File: src/rtl/calc_pkg.sv
// Shared definitions for the sequential calculator button encoder:
// ALU opcode constants, FSM state encoding and the chord-to-opcode table.
package calc_pkg;

    // ALU opcodes indexed by the {c,l,r} chord that selects them
    localparam logic [3:0] OP_CH_001 = 4'b0001;
    localparam logic [3:0] OP_CH_010 = 4'b0100;
    localparam logic [3:0] OP_CH_011 = 4'b1001;
    localparam logic [3:0] OP_CH_100 = 4'b0010;
    localparam logic [3:0] OP_CH_101 = 4'b0110;
    localparam logic [3:0] OP_CH_110 = 4'b1010;
    localparam logic [3:0] OP_CH_111 = 4'b0101;

    typedef enum logic [1:0] {
        ST_IDLE     = 2'd0,
        ST_ISSUE    = 2'd1,
        ST_WAIT_REL = 2'd2
    } state_t;

    // Fixed chord -> alu_op table; an empty chord is never issued, so it maps to 0
    function automatic logic [3:0] enc(input logic [2:0] ch);
        logic [3:0] op;
        case (ch)
            3'b001:  op = OP_CH_001;
            3'b010:  op = OP_CH_010;
            3'b011:  op = OP_CH_011;
            3'b100:  op = OP_CH_100;
            3'b101:  op = OP_CH_101;
            3'b110:  op = OP_CH_110;
            3'b111:  op = OP_CH_111;
            default: op = 4'b0000;
        endcase
        return op;
    endfunction

endpackage

File: src/rtl/calc_enc_seq_if.sv
// Operation handshake between the button encoder (master) and the
// ALU/accumulator (slave). alu_op is meaningful only while op_valid is high.
interface calc_enc_seq_if;
    logic       op_valid;
    logic       op_ready;
    logic [3:0] alu_op;

    modport master (output op_valid, output alu_op, input  op_ready);
    modport slave  (input  op_valid, input  alu_op, output op_ready);
endinterface

File: src/rtl/calc_debounce.sv
// Synchroniser plus level debouncer for one raw push-button input.
// The debounced level only changes after the synchronised input has
// disagreed with it for DEBOUNCE_CYCLES consecutive clock edges.
module calc_debounce #(
    parameter int DEBOUNCE_CYCLES = 4,
    parameter int SYNC_STAGES     = 2
) (
    input  logic clk,
    input  logic reset,
    input  logic din,
    output logic dout
);

    localparam int CNT_W = $clog2(DEBOUNCE_CYCLES + 1);
    localparam logic [CNT_W-1:0] CNT_LAST = CNT_W'(DEBOUNCE_CYCLES - 1);

    logic [SYNC_STAGES-1:0] sync_q;
    logic                   sync_bit;
    logic [CNT_W-1:0]       cnt_q, cnt_d;
    logic                   db_q, db_d;

    assign sync_bit = sync_q[SYNC_STAGES-1];
    assign dout     = db_q;

    // Synchroniser chain: raw input enters at bit 0, oldest sample at the top
    always_ff @(posedge clk) begin
        if (reset) begin
            sync_q <= '0;
        end else begin
            sync_q <= {sync_q[SYNC_STAGES-2:0], din};
        end
    end

    // Disagreement counter: any agreement restarts the count
    always_comb begin
        cnt_d = cnt_q;
        db_d  = db_q;
        if (sync_bit == db_q) begin
            cnt_d = '0;
        end else if (cnt_q == CNT_LAST) begin
            db_d  = sync_bit;
            cnt_d = '0;
        end else begin
            cnt_d = cnt_q + 1'b1;
        end
    end

    // Debounce state registers
    always_ff @(posedge clk) begin
        if (reset) begin
            cnt_q <= '0;
            db_q  <= 1'b0;
        end else begin
            cnt_q <= cnt_d;
            db_q  <= db_d;
        end
    end

endmodule

File: src/rtl/calc_enc_seq.sv
// Sequential button-to-ALU-op encoder. Buttons c/l/r are debounced and
// OR-accumulated into a chord while idle; a debounced btnd press encodes
// the chord and offers it to the ALU over a valid/ready handshake.
module calc_enc_seq
    import calc_pkg::*;
#(
    parameter int DEBOUNCE_CYCLES = 4,
    parameter int SYNC_STAGES     = 2
) (
    input  logic                  clk,
    input  logic                  reset,
    input  logic                  btnc,
    input  logic                  btnl,
    input  logic                  btnr,
    input  logic                  btnd,
    calc_enc_seq_if.master        op_if,
    output logic [2:0]            chord,
    output logic                  busy
);

    // Bit order {c,l,r,d} so the top three bits line up with the chord
    logic [3:0] raw_btn;
    logic [3:0] db_btn;
    logic [2:0] db_chord;
    logic       db_btnd;

    assign raw_btn  = {btnc, btnl, btnr, btnd};
    assign db_chord = db_btn[3:1];
    assign db_btnd  = db_btn[0];

    generate
        for (genvar gi = 0; gi < 4; gi++) begin : g_db
            calc_debounce #(
                .DEBOUNCE_CYCLES (DEBOUNCE_CYCLES),
                .SYNC_STAGES     (SYNC_STAGES)
            ) u_db (
                .clk   (clk),
                .reset (reset),
                .din   (raw_btn[gi]),
                .dout  (db_btn[gi])
            );
        end
    endgenerate

    state_t     state_q, state_d;
    logic       btnd_prev_q;
    logic       btnd_rise;
    logic [2:0] chord_q, chord_d;
    logic [2:0] next_chord;
    logic       op_valid_q, op_valid_d;
    logic [3:0] alu_op_q, alu_op_d;

    assign btnd_rise  = db_btnd & ~btnd_prev_q;
    // Value the chord latch would take this edge in IDLE; using it lets a
    // chord bit that settles together with btnd still be included
    assign next_chord = chord_q | db_chord;

    assign op_if.op_valid = op_valid_q;
    assign op_if.alu_op   = alu_op_q;
    assign chord          = chord_q;
    assign busy           = (state_q != ST_IDLE);

    // Next-state, chord accumulation and issue decisions
    always_comb begin
        state_d    = state_q;
        chord_d    = chord_q;
        op_valid_d = op_valid_q;
        alu_op_d   = alu_op_q;
        case (state_q)
            ST_IDLE: begin
                chord_d = next_chord;
                if (btnd_rise) begin
                    if (next_chord != 3'b000) begin
                        op_valid_d = 1'b1;
                        alu_op_d   = enc(next_chord);
                        state_d    = ST_ISSUE;
                    end else begin
                        // Empty chord: swallow the press until btnd is released
                        state_d = ST_WAIT_REL;
                    end
                end
            end
            ST_ISSUE: begin
                // alu_op is deliberately left holding its last value
                if (op_if.op_ready) begin
                    op_valid_d = 1'b0;
                    chord_d    = 3'b000;
                    state_d    = ST_WAIT_REL;
                end
            end
            ST_WAIT_REL: begin
                if (!db_btnd) begin
                    state_d = ST_IDLE;
                end
            end
            default: begin
                state_d = ST_IDLE;
            end
        endcase
    end

    // State, edge-detect and output registers; reset wins over any handshake
    always_ff @(posedge clk) begin
        if (reset) begin
            state_q     <= ST_IDLE;
            btnd_prev_q <= 1'b0;
            chord_q     <= 3'b000;
            op_valid_q  <= 1'b0;
            alu_op_q    <= 4'b0000;
        end else begin
            state_q     <= state_d;
            btnd_prev_q <= db_btnd;
            chord_q     <= chord_d;
            op_valid_q  <= op_valid_d;
            alu_op_q    <= alu_op_d;
        end
    end

endmodule

File: src/flat_wrapper.sv
// flat-port wrapper written by rule: the top's interface ports become plain ports
module calc_enc_seq_flat import calc_pkg::*;
#(
    parameter int DEBOUNCE_CYCLES = 4,
    parameter int SYNC_STAGES     = 2
)
  (clk, reset, btnc, btnl, btnr, btnd, chord, busy, op_if_op_valid, op_if_alu_op, op_if_op_ready);
  calc_enc_seq_if op_if_i ();
  input  logic clk;
  input  logic reset;
  input  logic btnc;
  input  logic btnl;
  input  logic btnr;
  input  logic btnd;
  output logic [2:0] chord;
  output logic busy;
  output wire logic [$bits(op_if_i.op_valid)-1:0] op_if_op_valid;
  output wire logic [$bits(op_if_i.alu_op)-1:0] op_if_alu_op;
  input wire logic [$bits(op_if_i.op_ready)-1:0] op_if_op_ready;
  assign op_if_op_valid = op_if_i.op_valid;
  assign op_if_alu_op = op_if_i.alu_op;
  assign op_if_i.op_ready = op_if_op_ready;
  calc_enc_seq #(.DEBOUNCE_CYCLES(DEBOUNCE_CYCLES), .SYNC_STAGES(SYNC_STAGES)) u_core (.clk(clk), .reset(reset), .btnc(btnc), .btnl(btnl), .btnr(btnr), .btnd(btnd), .op_if(op_if_i), .chord(chord), .busy(busy));
endmodule
File: config.mk
export PLATFORM = ihp-sg13g2
export DESIGN_NAME = calc_enc_seq_flat
export DESIGN_NICKNAME = d
export VERILOG_FILES = /design/src/rtl/calc_pkg.sv /design/src/rtl/calc_enc_seq_if.sv /design/src/rtl/calc_debounce.sv /design/src/rtl/calc_enc_seq.sv /design/src/flat_wrapper.sv
export SDC_FILE = /design/constraint.sdc
export NUM_CORES = 1
export LEC_CHECK = 0
export BUFFER_PORTS_ARGS = -buffer_cell sg13g2_buf_4
export CAP_MARGIN = 20
export CORE_AREA = 17 17 107 110
export DETAILED_ROUTE_END_ITERATION = 12
export DIE_AREA = 0 0 124 127
export PLACE_DENSITY = 0.51
export REMOVE_ABC_BUFFERS = 1
export SYNTH_ARGS = -nofsm -noshare
export SYNTH_HDL_FRONTEND = slang
export SYNTH_SLANG_ARGS = --single-unit
File: constraint.sdc
create_clock -name clk -period 1.1 [get_ports clk]
set_input_delay 0.22 -clock clk [delete_from_list [all_inputs] [get_ports clk]]
set_output_delay 0.22 -clock clk [all_outputs]
set_load 0.1 [all_outputs]
==> results of run 1 <==
cells by family after synthesis:
| group | count (synthesis) |
|---|---|
| other | 1 |
| muxes | 1 |
| DFF | 35 |
| and+or+nand+nor | 64 |
| xor gates and xnor gates | 9 |
| buffers and inverters | 8 |
| AOI/OAI and AO/OA | 26 |
power groups by stage:
stage          clock network, mW  logic (mW)  registers (mW)
3_5_place_dp                   0      0.0578            1.76
4_1_cts                    0.643      0.0579            1.74
5_1_grt                    0.701      0.0667            1.74
3_3_place_gp                   0      0.0565            1.76
2_1_floorplan                  0      0.0274            1.76
6_report                   0.622      0.0585            1.74
worst paths after layout:
| check | endpoint |
|---|---|
| min reg2reg | u_core.g_db[1].u_db.sync_q[1] |
| max reg2reg | u_core.state_q[0] |
| min | u_core.g_db[2].u_db.sync_q[0] |
| max | busy |
sequential cells by signal, indices dropped and copies added, names as in the netlist:
register / flops
u_core.g_db.u_db.sync_q: 8
u_core.btnd_prev_q: 1
u_core.state_q: 2
u_core.g_db.u_db.cnt_q: 12
u_core.g_db.u_db.dout: 4
u_core.op_if.op_valid: 1
u_core.op_if.alu_op: 4
u_core.chord: 3
routing by layer:
| metal | track usage [%] | up-vias |
|---|---|---|
| Metal1 | - | 602 |
| Metal4 | 0 | 0 |
| Metal3 | 6.155 | 4 |
| Metal2 | 10.08 | 456 |
| Metal5 | 0 | - |
through the flow:
stage / std cells / hold WS (ps) / cell area, um^2 / total power [mW] / util, %
3_3_place_gp: 195 / 248.8 / 3221 / 1.818 / 39.76
5_1_grt: 209 / 114.8 / 3389 / 2.508 / 41.85
6_report: 209 / 140.9 / 3389 / 2.421 / 41.85
2_1_floorplan: 173 / 243.2 / 2952 / 1.788 / -
4_1_cts: 209 / 131.7 / 3380 / 2.442 / 41.73
3_5_place_dp: 195 / 250.2 / 3221 / 1.819 / 39.76
final cells by class:
type | instances | area (um^2) | area share (%)
Sequential cell | 35 | 1716 | 50.64
Clock inverter | 5 | 27.22 | 0.8030
Tie cell | 35 | 254.0 | 7.495
Inverter | 3 | 16.33 | 0.4818
Multi-Input combinational cell | 100 | 967.1 | 28.53
Timing Repair Buffer | 22 | 277.6 | 8.191
Clock buffer | 9 | 130.6 | 3.854
worst max-delay path: stages, from the launching register on:
cell and delay [ps]:
dfrbpq_2 220, buf_1 110, or2_2 150, buf_8 110
cells in the final DEF, fill, tap and decap left out, types with 2 or more instances in the layout:
cell type  count
a21oi_1       12
a221oi_1       2
buf_1          7
buf_4         23
dfrbpq_1      34
inv_1          8
nand2_1       15
nand2b_1       5
nor2_1         7
nor2b_1       14
nor3_1        13
o21ai_1       11
or2_1          2
tiehi         35
xnor2_1        9
what timing repair did:
item                       4_1_cts  5_1_grt
setup endpoints to repair        1        1
gates resized for setup          1        1
hold buffers                     0        0
hold endpoints to repair         0        0
==> summary.txt, run 1 <==
Place
  – DP HPWL: 2924 um
  – RD Place Congestion: 0.4684
  – Port bufs: 15
  – Place WS: between 200 and 250 ps

Logic synthesis
  – Ys flop type: dfrbpq_1
  – Yosys cell types: 25
  – Cell with the most instances after synthesis: dfrbpq_1
  – Compound-Gate Fraction of Synth Area: approximately 9.0%
  – Avg Cell Area, Syn: approximately 19 um^2
  – FF+latch count, synth: 35
  – Post-Synthesis Cells: between 100 and 150
  – Mux contribution to synthesized area: 0.6601%
  – Synthesized cell area: approximately 2700 um^2
  – Top cell type by total area after synthesis: dfrbpq_1
  – Main combinational cell family by area after synthesis: simple AND/OR/NAND/NOR gates
  – Synth area leaders: dfrbpq_1, xnor2_1, nor2b_1
  – Yosys top cell area share: 62.38%
  – Synthesis Warnings: 1
  – Simple-gate portion of the synthesized area: 20.73%
  – Register area share after synthesis: between 60% and 70%
  – Post-synthesis xor/xnor area fraction: approximately 4.8%
  – Synth cell count leaders: dfrbpq_1, nand2_1, nor2b_1, nor3_1, a21oi_1

Critical path
  – FF-to-FF Start: u_core.g_db[0].u_db.dout
  – Critical path endpoint category: output port
  – Reg2reg path depth: 4
  – Critical path launch point: u_core.state_q[1]
  – Startpoint types: register
  – CP Data Required Time: 880 ps
  – Worst-path fanout max: 6
  – R2R Setup Slk: 200 ps
  – Crit Path Class: reg -> out
  – Crit path DAT: 810 ps

Hold path
  – Min-delay worst type: in -> reg
  – Worst hold path depth: 2
  – Min-Delay Startpoint: btnl

Floorplan
  – N_taps: 0
  – Chip width: 124 um
  – Die height: ~130 um
  – Ports: 16
  – Die area: 15750 um^2
  – Core Area: a little over 8000 um^2
  – Effective utilization at floorplan: approximately 34%
  – # rows: 24

Clock tree
  – Clk root buf: buf_4
  – Clock latency on the worst-skew pair: 220 ps
  – Post-CTS setup buffer count: 0
  – Clk slew on worst S/H paths: approximately 40 ps
  – CTS max path bufs: 2
  – Clock Sinks: 35
  – CTS buffer count: 9
  – CTS tree: built
  – Htree depth: 3

Drt
  – Wire per inst: 18.70 um
  – Remaining DRCs: 0
  – DRT iter0 DRCs: 56
  – Vias per inst: 5.081
  – Vias: 1062
  – Drt total wl: 3908 um
  – Pre-antenna DRT Iters: 4
  – Metal4 WL: 5 um
  – Wl on Metal2: 2100 um
  – Top Layer Used: Metal4
  – Antenna-violating nets left: 0
  – Routed Metal3 length: 1802 um

STA
  – Worst-Margin Slew: 203.1 ps
  – Skew final: 3.396 ps
  – Post-route setup TNS: 0 ps
  – Setup Viol. Count Final: 0
  – RSZ-0062 raised after global routing: false
  – Setup WS post-layout: ~67 ps
  – Relative slew slack: around 92%
  – Final period utilization: 93.93%
  – Fmax: 0.9678 GHz
  – Fin. Hold Viols: 0
  – Final min period: 1033 ps
  – Slew Viols, Final: 0
  – Max-fanout violation count: 0

Power
  – Net Sw Frac: 14.35%
  – Internal Power: 2.074 mW
  – Static Leak: 309.2 nW
  – PwrDens: 714.4 nW/um^2
  – Part of the power in combinational logic: around 2.4%
  – Sequential share of power: 71.9%
  – Clock power share: 25.7%
  – Maximum VDD drop: between 3000 and 4000 uV
  – Psw: 347.3 uW

Global route
  – Initial antenna violation count: 0
  – Gr ovfl total: 0
  – Largest net degree at the start of global routing: 9
  – GRT Overall Usage: 3.918%
  – Global-route wire length before repair: 6451 um
  – Vias in the first global route: 1109

Final layout
  – Number of inserted diodes: 0
  – Filler cell count: between 400 and 500
  – P&R area growth vs syn: 23.30%
  – # nets final: 213
  – Fraction of layout instances using a drive strength above 1: 13.88%

Run
  – Max cap viols: 0

Run status
  – Status: completed
(Power assumes the default switching activity.)
==> inputs of run 2 (changes only) <==
--- a/config.mk
+++ b/config.mk
@@ -7,9 +7,9 @@
 export LEC_CHECK = 0
 export BUFFER_PORTS_ARGS = -buffer_cell sg13g2_buf_4
 export CAP_MARGIN = 20
-export CORE_AREA = 17 17 107 110
+export CORE_AREA = 18 18 108 111
 export DETAILED_ROUTE_END_ITERATION = 12
-export DIE_AREA = 0 0 124 127
+export DIE_AREA = 0 0 126 129
 export PLACE_DENSITY = 0.51
 export REMOVE_ABC_BUFFERS = 1
 export SYNTH_ARGS = -nofsm -noshare
==> run 2 against run 1 <==
Compared with the run above:
- largest power group unchanged
- register-to-register slack is essentially flat
- via count decreased by 0.85%
- utilization down 0.38 points
==> summary.txt, run 2 (synthesized netlist as in run 1, its figures left out) <==
Run status
  – Status: completed (unchanged)

Global route
  – GRT Max-Usage Layer: Metal2 (unchanged)
  – Gr ovfl total: 0 (unchanged)
  – Vias in the first global route: 1094 (was 1109)
  – Largest net degree at the start of global routing: 9 (unchanged)
  – Global-route wire length before repair: 6184 um (was 6451 um)
  – Metal3 GRT Util: 5.494% (was 6.155%)
  – Initial antenna violation count: 0 (unchanged)
  – Metal2 Use GR: 9.763% (was 10.08%)
  – GRT Overall Usage: 3.663% (was 3.918%)
  – Metal4 usage: 0% (unchanged)

Clock tree
  – Htree depth: 3 (unchanged)
  – Clk root buf: buf_4 (unchanged)
  – Clk slew on worst S/H paths: 40 ps (about the same)
  – Clock Sinks: 35 (unchanged)
  – Clock latency on the worst-skew pair: 220 ps (about the same)
  – CTS buffer count: 9 (unchanged)
  – Hold_buf cts: 0 (unchanged)
  – CTS max path bufs: 2 (unchanged)
  – CTS tree: built (unchanged)
  – Post-CTS setup buffer count: 0 (unchanged)
  – # resized after CTS: 0 (was 1)

Place
  – Port bufs: 15 (unchanged)
  – Place WS: 216.4 ps (was 214.5 ps)
  – Placed Cells: 194 (was 195)
  – Placed Area: 3219 um^2 (was 3221 um^2)
  – RD Place Congestion: 0.4523 (was 0.4684)
  – DP HPWL: 2838 um (was 2924 um)

Critical path
  – Critical path cell sequence: or2_2, buf_4 (was buf_1, or2_2, buf_8)
  – Critical path endpoint category: output port (unchanged)
  – R2R Setup Slk: 200 ps (about the same)
  – Worst-path fanout max: 8 (was 6)
  – Slowest-stage cell, CP: dfrbpq_1 (was dfrbpq_2)
  – Crit path DAT: 760 ps (was 810 ps)
  – Critical path launch point: u_core.state_q[1] (unchanged)
  – FF-to-FF Start: u_core.g_db[0].u_db.dout (unchanged)
  – Largest stage delay, worst path: 250 ps (was 220 ps)
  – Crit Path Class: reg -> out (unchanged)
  – FF-to-FF End: u_core.state_q[0] (unchanged)
  – Startpoint types: register (unchanged)
  – CP Data Required Time: 880 ps (about the same)
  – Reg2reg path depth: 4 (unchanged)

Floorplan
  – Chip width: 126 um (was 124 um)
  – Effective utilization at floorplan: 33.76% (was 33.94%)
  – Core Area: 8143 um^2 (was 8099 um^2)
  – N_taps: 0 (unchanged)
  – Die area: 16250 um^2 (was 15750 um^2)
  – Ports: 16 (unchanged)
  – # rows: 24 (unchanged)
  – Die height: 129 um (was 127 um)

Final layout
  – Sequential cell area: 1715 um^2 (was 1716 um^2)
  – Max FFs per register: 12 (unchanged)
  – Number of inserted diodes: 0 (unchanged)
  – Filler cell count: 512 (was 497)
  – Footprint of the multi-input gates: 967.1 um^2 (unchanged)
  – # nets final: 212 (was 213)
  – Commonest non-fill, non-tap cells in the layout: dfrbpq_1, tiehi, buf_4 (was tiehi, dfrbpq_1, buf_4)
  – Fraction of layout instances using a drive strength above 1: 14.90% (was 13.88%)
  – P&R area growth vs syn: 22.84% (was 23.30%)
  – Top flop regs: u_core.g_db.u_db.cnt_q (12), u_core.g_db.u_db.sync_q (8) (unchanged)
  – Final cell count without fillers: 208 (was 209)
  – Top reg by flops: u_core.g_db.u_db.cnt_q (unchanged)
  – Final Instance Area: 3377 um^2 (was 3389 um^2)

STA
  – Relative slew slack: 91.90% (about the same)
  – Final min period: 978.4 ps (was 1033 ps)
  – Worst-Margin Slew: 203.1 ps (about the same)
  – RSZ-0062 raised after global routing: false (unchanged)
  – Fin. Hold Viols: 0 (unchanged)
  – Skew final: 2.523 ps (was 3.396 ps)
  – Fmax: 1.022 GHz (was 0.9678 GHz)
  – Hold WS: 144.8 ps (was 140.9 ps)
  – Max-fanout violation count: 0 (unchanged)
  – Slew Viols, Final: 0 (unchanged)
  – Setup Viol. Count Final: 0 (unchanged)
  – Setup WS post-layout: 121.6 ps (was 66.75 ps)
  – Post-route setup TNS: 0 ps (unchanged)
  – Final period utilization: 88.95% (was 93.93%)

Hold path
  – WHS Endpoint: u_core.g_db[1].u_db.sync_q[0] (was u_core.g_db[2].u_db.sync_q[0])
  – Min-delay worst type: in -> reg (unchanged)
  – Worst hold path depth: 2 (unchanged)
  – Min-Delay Startpoint: btnr (was btnl)

Drt
  – Vias per inst: 5.063 (was 5.081)
  – Remaining DRCs: 0 (unchanged)
  – Vias: 1053 (was 1062)
  – Drt total wl: 3715 um (was 3908 um)
  – Antenna-violating nets left: 0 (unchanged)
  – Pre-antenna DRT Iters: 4 (unchanged)
  – DRT iter0 DRCs: 48 (was 56)
  – Routed Metal3 length: 1562 um (was 1802 um)
  – Wl on Metal2: 2122 um (was 2100 um)
  – Wire per inst: 17.86 um (was 18.70 um)
  – Metal4 WL: 31 um (was 5 um)

Power
  – Maximum VDD drop: 6288 uV (was 3538 uV)
  – PwrDens: 712.1 nW/um^2 (was 714.4 nW/um^2)
  – Static Leak: 308.0 nW (was 309.2 nW)

Run
  – Max cap viols: 0 (unchanged)
## run 2: cell types whose count changed in the layout (fill, tap and decap cells not counted), sizes merged
| cell | delta |
|---|---|
| buf | -1 |
## run 2: layer usage
metal / up-vias / part of all wire, %
Metal5: - / 0
Metal1: 608 / -
Metal4: 0 / 0.83
Metal3: 4 / 42
Metal2: 441 / 57
## run 2: metrics by stage
stage	total power, mW	util, %
after floorplan	1.788	-
after global placement	1.818	39.53
after detailed placement	1.819	39.53
after CTS	2.430	41.47
after global routing	2.487	41.47
final	2.405	41.47
## run 2: cell type report
| type | count | share of cell area [%] |
|---|---|---|
| clock inverter | 5 | 0.8060 |
| timing repair buffer | 21 | 7.899 |
| clock buffer | 9 | 3.869 |
| sequential | 35 | 50.78 |
| inverter | 3 | 0.4836 |
| tie | 35 | 7.523 |
| multi-input combinational | 100 | 28.64 |
## run 2: worst max-delay path: cells and delay by family (launching register included)
family / cells / cell delay (ps)
buffers and inverters: 1 / 160
DFF: 1 / 250
and+or+nand+nor: 1 / 120
## run 2: how the worst max path moves through the flow
stage | cells after the start | slack [ps] | end
finish | 2 | 120 | busy
global route | 2 | 80 | busy
CTS | 2 | 110 | busy
detailed placement | 4 | 220 | u_core.state_q[0]
global placement | 4 | 230 | u_core.op_if.alu_op[0]
floorplan | 4 | 9 | u_core.op_if.alu_op[2]
## run 2: power by group
part	internal (mW)	switching (mW)
combinational	0.0248	0.0333
clock	0.313	0.292
sequential	1.74	0.00481
==> inputs of run 3 (changes only) <==
--- a/config.mk
+++ b/config.mk
@@ -7,10 +7,12 @@
 export LEC_CHECK = 0
 export BUFFER_PORTS_ARGS = -buffer_cell sg13g2_buf_4
 export CAP_MARGIN = 20
-export CORE_AREA = 18 18 108 111
+export CELL_PAD_IN_SITES_DETAIL_PLACEMENT = 0
+export CELL_PAD_IN_SITES_GLOBAL_PLACEMENT = 1
+export CORE_AREA = 18 18 99 122
 export DETAILED_ROUTE_END_ITERATION = 12
-export DIE_AREA = 0 0 126 129
-export PLACE_DENSITY = 0.51
+export DIE_AREA = 0 0 117 140
+export PLACE_DENSITY = 0.6
 export REMOVE_ABC_BUFFERS = 1
 export SYNTH_ARGS = -nofsm -noshare
 export SYNTH_HDL_FRONTEND = slang
==> run 3 against run 2 <==
Compared with the run above:
- final area decreased by 0.11%
- flip-flop and latch count is the same
- combinational power down 1%
- critical endpoint unchanged
- largest cell class unchanged
- largest power group unchanged
==> summary.txt, run 3 (synthesized netlist as in run 1, its figures left out) <==
Critical path
  – Crit Path Class: reg -> out (unchanged)
  – CP Data Required Time: 880 ps (about the same)
  – Reg2reg path depth: 4 (unchanged)
  – Crit path DAT: 810 ps (was 760 ps)
  – Critical path cell sequence: or2_2, buf_4 (unchanged)
  – R2R Setup Slk: 180 ps (was 200 ps)
  – FF-to-FF End: u_core.state_q[0] (unchanged)
  – Slowest-stage cell, CP: dfrbpq_1 (unchanged)
  – Worst-path fanout max: 8 (unchanged)
  – Largest stage delay, worst path: 280 ps (was 250 ps)
  – CP top delay family: flip-flops (unchanged)
  – Buf/Inv on CP: 1 (unchanged)
  – Critical path endpoint category: output port (unchanged)
  – FF-to-FF Start: u_core.state_q[0] (was u_core.g_db[0].u_db.dout)
  – Startpoint types: register (unchanged)

Power
  – Net Sw Frac: 14.31% (was 13.72%)
  – Maximum VDD drop: 13090 uV (was 6288 uV)
  – Part of the power in combinational logic: 2.4% (about the same)
  – Psw: 346.2 uW (was 329.9 uW)
  – Sequential share of power: 72.0% (was 72.4%)
  – PwrDens: 717.4 nW/um^2 (was 712.1 nW/um^2)
  – Internal Power: 2.073 mW (was 2.074 mW)
  – Static Leak: 314.6 nW (was 308.0 nW)
  – Clock power share: 25.7% (was 25.1%)

STA
  – Relative slew slack: 91.18% (was 91.90%)
  – Worst-Margin Slew: 221.2 ps (was 203.1 ps)
  – Fmax: 0.9717 GHz (was 1.022 GHz)
  – Post-route setup TNS: 0 ps (unchanged)
  – Skew final: 3.052 ps (was 2.523 ps)
  – RSZ-0062 raised after global routing: false (unchanged)
  – Setup Viol. Count Final: 0 (unchanged)
  – Fin. Hold Viols: 0 (unchanged)
  – Slew Viols, Final: 0 (unchanged)
  – Hold WS: 136.5 ps (was 144.8 ps)
  – Final period utilization: 93.56% (was 88.95%)
  – Max-fanout violation count: 0 (unchanged)
  – Final min period: 1029 ps (was 978.4 ps)

Place
  – DP HPWL: 2966 um (was 2838 um)
  – Port bufs: 15 (unchanged)
  – RD Place Congestion: 0.4666 (was 0.4523)

Drt
  – DRT iter0 DRCs: 54 (was 48)
  – Remaining DRCs: 0 (unchanged)
  – Wire per inst: 19.16 um (was 17.86 um)
  – Drt total wl: 3986 um (was 3715 um)
  – Vias: 1081 (was 1053)
  – Pre-antenna DRT Iters: 4 (unchanged)
  – Antenna-violating nets left: 0 (unchanged)
  – Vias per inst: 5.197 (was 5.063)

Floorplan
  – Die area: 16380 um^2 (was 16250 um^2)
  – Core Area: 8230 um^2 (was 8143 um^2)
  – Die height: 140 um (was 129 um)
  – Ports: 16 (unchanged)
  – Chip width: 117 um (was 126 um)
  – # rows: 27 (was 24)
  – N_taps: 0 (unchanged)
  – Effective utilization at floorplan: 33.40% (was 33.76%)

Clock tree
  – Clk root buf: buf_4 (unchanged)
  – Htree depth: 3 (unchanged)
  – Clock Sinks: 35 (unchanged)
  – # resized after CTS: 0 (unchanged)
  – Clock latency on the worst-skew pair: 230 ps (was 220 ps)
  – Hold_buf cts: 0 (unchanged)
  – Post-CTS setup buffer count: 0 (unchanged)
  – Clk slew on worst S/H paths: 40 ps (about the same)
  – CTS tree: built (unchanged)
  – CTS buffer count: 9 (unchanged)
  – CTS max path bufs: 2 (unchanged)

Final layout
  – Number of inserted diodes: 0 (unchanged)
  – Sequential cell area: 1715 um^2 (unchanged)
  – Footprint of the multi-input gates: 967.1 um^2 (unchanged)
  – Fraction of layout instances using a drive strength above 1: 13.94% (was 14.90%)
  – P&R area growth vs syn: 22.71% (was 22.84%)
  – # nets final: 212 (unchanged)
  – Max FFs per register: 12 (unchanged)
  – Filler cell count: 517 (was 512)
  – Top reg by flops: u_core.g_db.u_db.cnt_q (unchanged)
  – Top flop regs: u_core.g_db.u_db.cnt_q (12), u_core.g_db.u_db.sync_q (8) (unchanged)
  – Commonest non-fill, non-tap cells in the layout: dfrbpq_1, tiehi, buf_4 (unchanged)

Global route
  – Largest net degree at the start of global routing: 9 (unchanged)
  – Global-route wire length before repair: 6415 um (was 6184 um)
  – Initial antenna violation count: 0 (unchanged)
  – Vias in the first global route: 1045 (was 1094)
  – GRT Overall Usage: 3.824% (was 3.663%)
  – Gr ovfl total: 0 (unchanged)

Hold path
  – Worst hold path depth: 2 (unchanged)
  – Min-Delay Startpoint: btnc (was btnr)
  – WHS Endpoint: u_core.g_db[3].u_db.sync_q[0] (was u_core.g_db[1].u_db.sync_q[0])
  – Min-delay worst type: in -> reg (unchanged)

Run status
  – Status: completed (unchanged)

Run
  – Max cap viols: 0 (unchanged)
-- run 3: changes by cell type in the layout (fill, tap and decap cells not counted) --
cell   delta
buf_1     +2
buf_2     -2
-- run 3: final cells by class --
| type | count | area share, % |
|---|---|---|
| sequential | 35 | 50.83 |
| multi-input combinational | 100 | 28.67 |
| timing repair buffer | 21 | 7.800 |
| tie | 35 | 7.531 |
| clock buffer | 9 | 3.873 |
| clock inverter | 5 | 0.8069 |
| inverter | 3 | 0.4841 |
-- run 3: worst max-delay path by stage --
stage	startpoint	endpoint	slack (ps)	cells after the start
2_1_floorplan	u_core.chord[0]	u_core.op_if.alu_op[2]	9	4
3_3_place_gp	u_core.g_db[0].u_db.dout	u_core.op_if.alu_op[0]	230	4
3_5_place_dp	u_core.g_db[0].u_db.dout	u_core.state_q[0]	200	4
6_report	u_core.state_q[1]	busy	70	2
5_1_grt	u_core.state_q[1]	busy	10	2
4_1_cts	u_core.state_q[1]	busy	60	2
-- run 3: routing by layer --
layer | track usage (%) | wire [um] | vias to the layer above
Metal5 | 0 | 0 | -
Metal4 | 0 | 59 | 0
Metal3 | 5.276 | 1656 | 18
Metal2 | 10.79 | 2270 | 458
Metal1 | - | - | 605
-- run 3: metrics by stage --
| stage | util [%] | setup slack [ps] | std cells | power [mW] | cell area, um^2 |
|---|---|---|---|---|---|
| after floorplan | - | 8.553 | 173 | 1.788 | 2952 |
| after global placement | 39.07 | 234.5 | 194 | 1.818 | 3215 |
| after detailed placement | 39.07 | 195.5 | 194 | 1.819 | 3215 |
| after CTS | 40.98 | 64.87 | 208 | 2.441 | 3373 |
| after global routing | 40.98 | 14.02 | 208 | 2.514 | 3373 |
| final | 40.98 | 70.88 | 208 | 2.420 | 3373 |
-- run 3: power groups by stage --
stage / registers (mW) / clock network [mW] / logic (mW)
finish: 1.74 / 0.621 / 0.0574
global placement: 1.76 / 0 / 0.0568
detailed placement: 1.76 / 0 / 0.0572
CTS: 1.74 / 0.643 / 0.0573
global route: 1.74 / 0.708 / 0.0658
floorplan: 1.76 / 0 / 0.0274
-- run 3: worst register-to-register path, stage delays in order, from the launching register on --
cell and delay (ps):
dfrbpq_1 210, nand2b_1 120, nor3_2 180, nand2b_1 120
a221oi_1 140
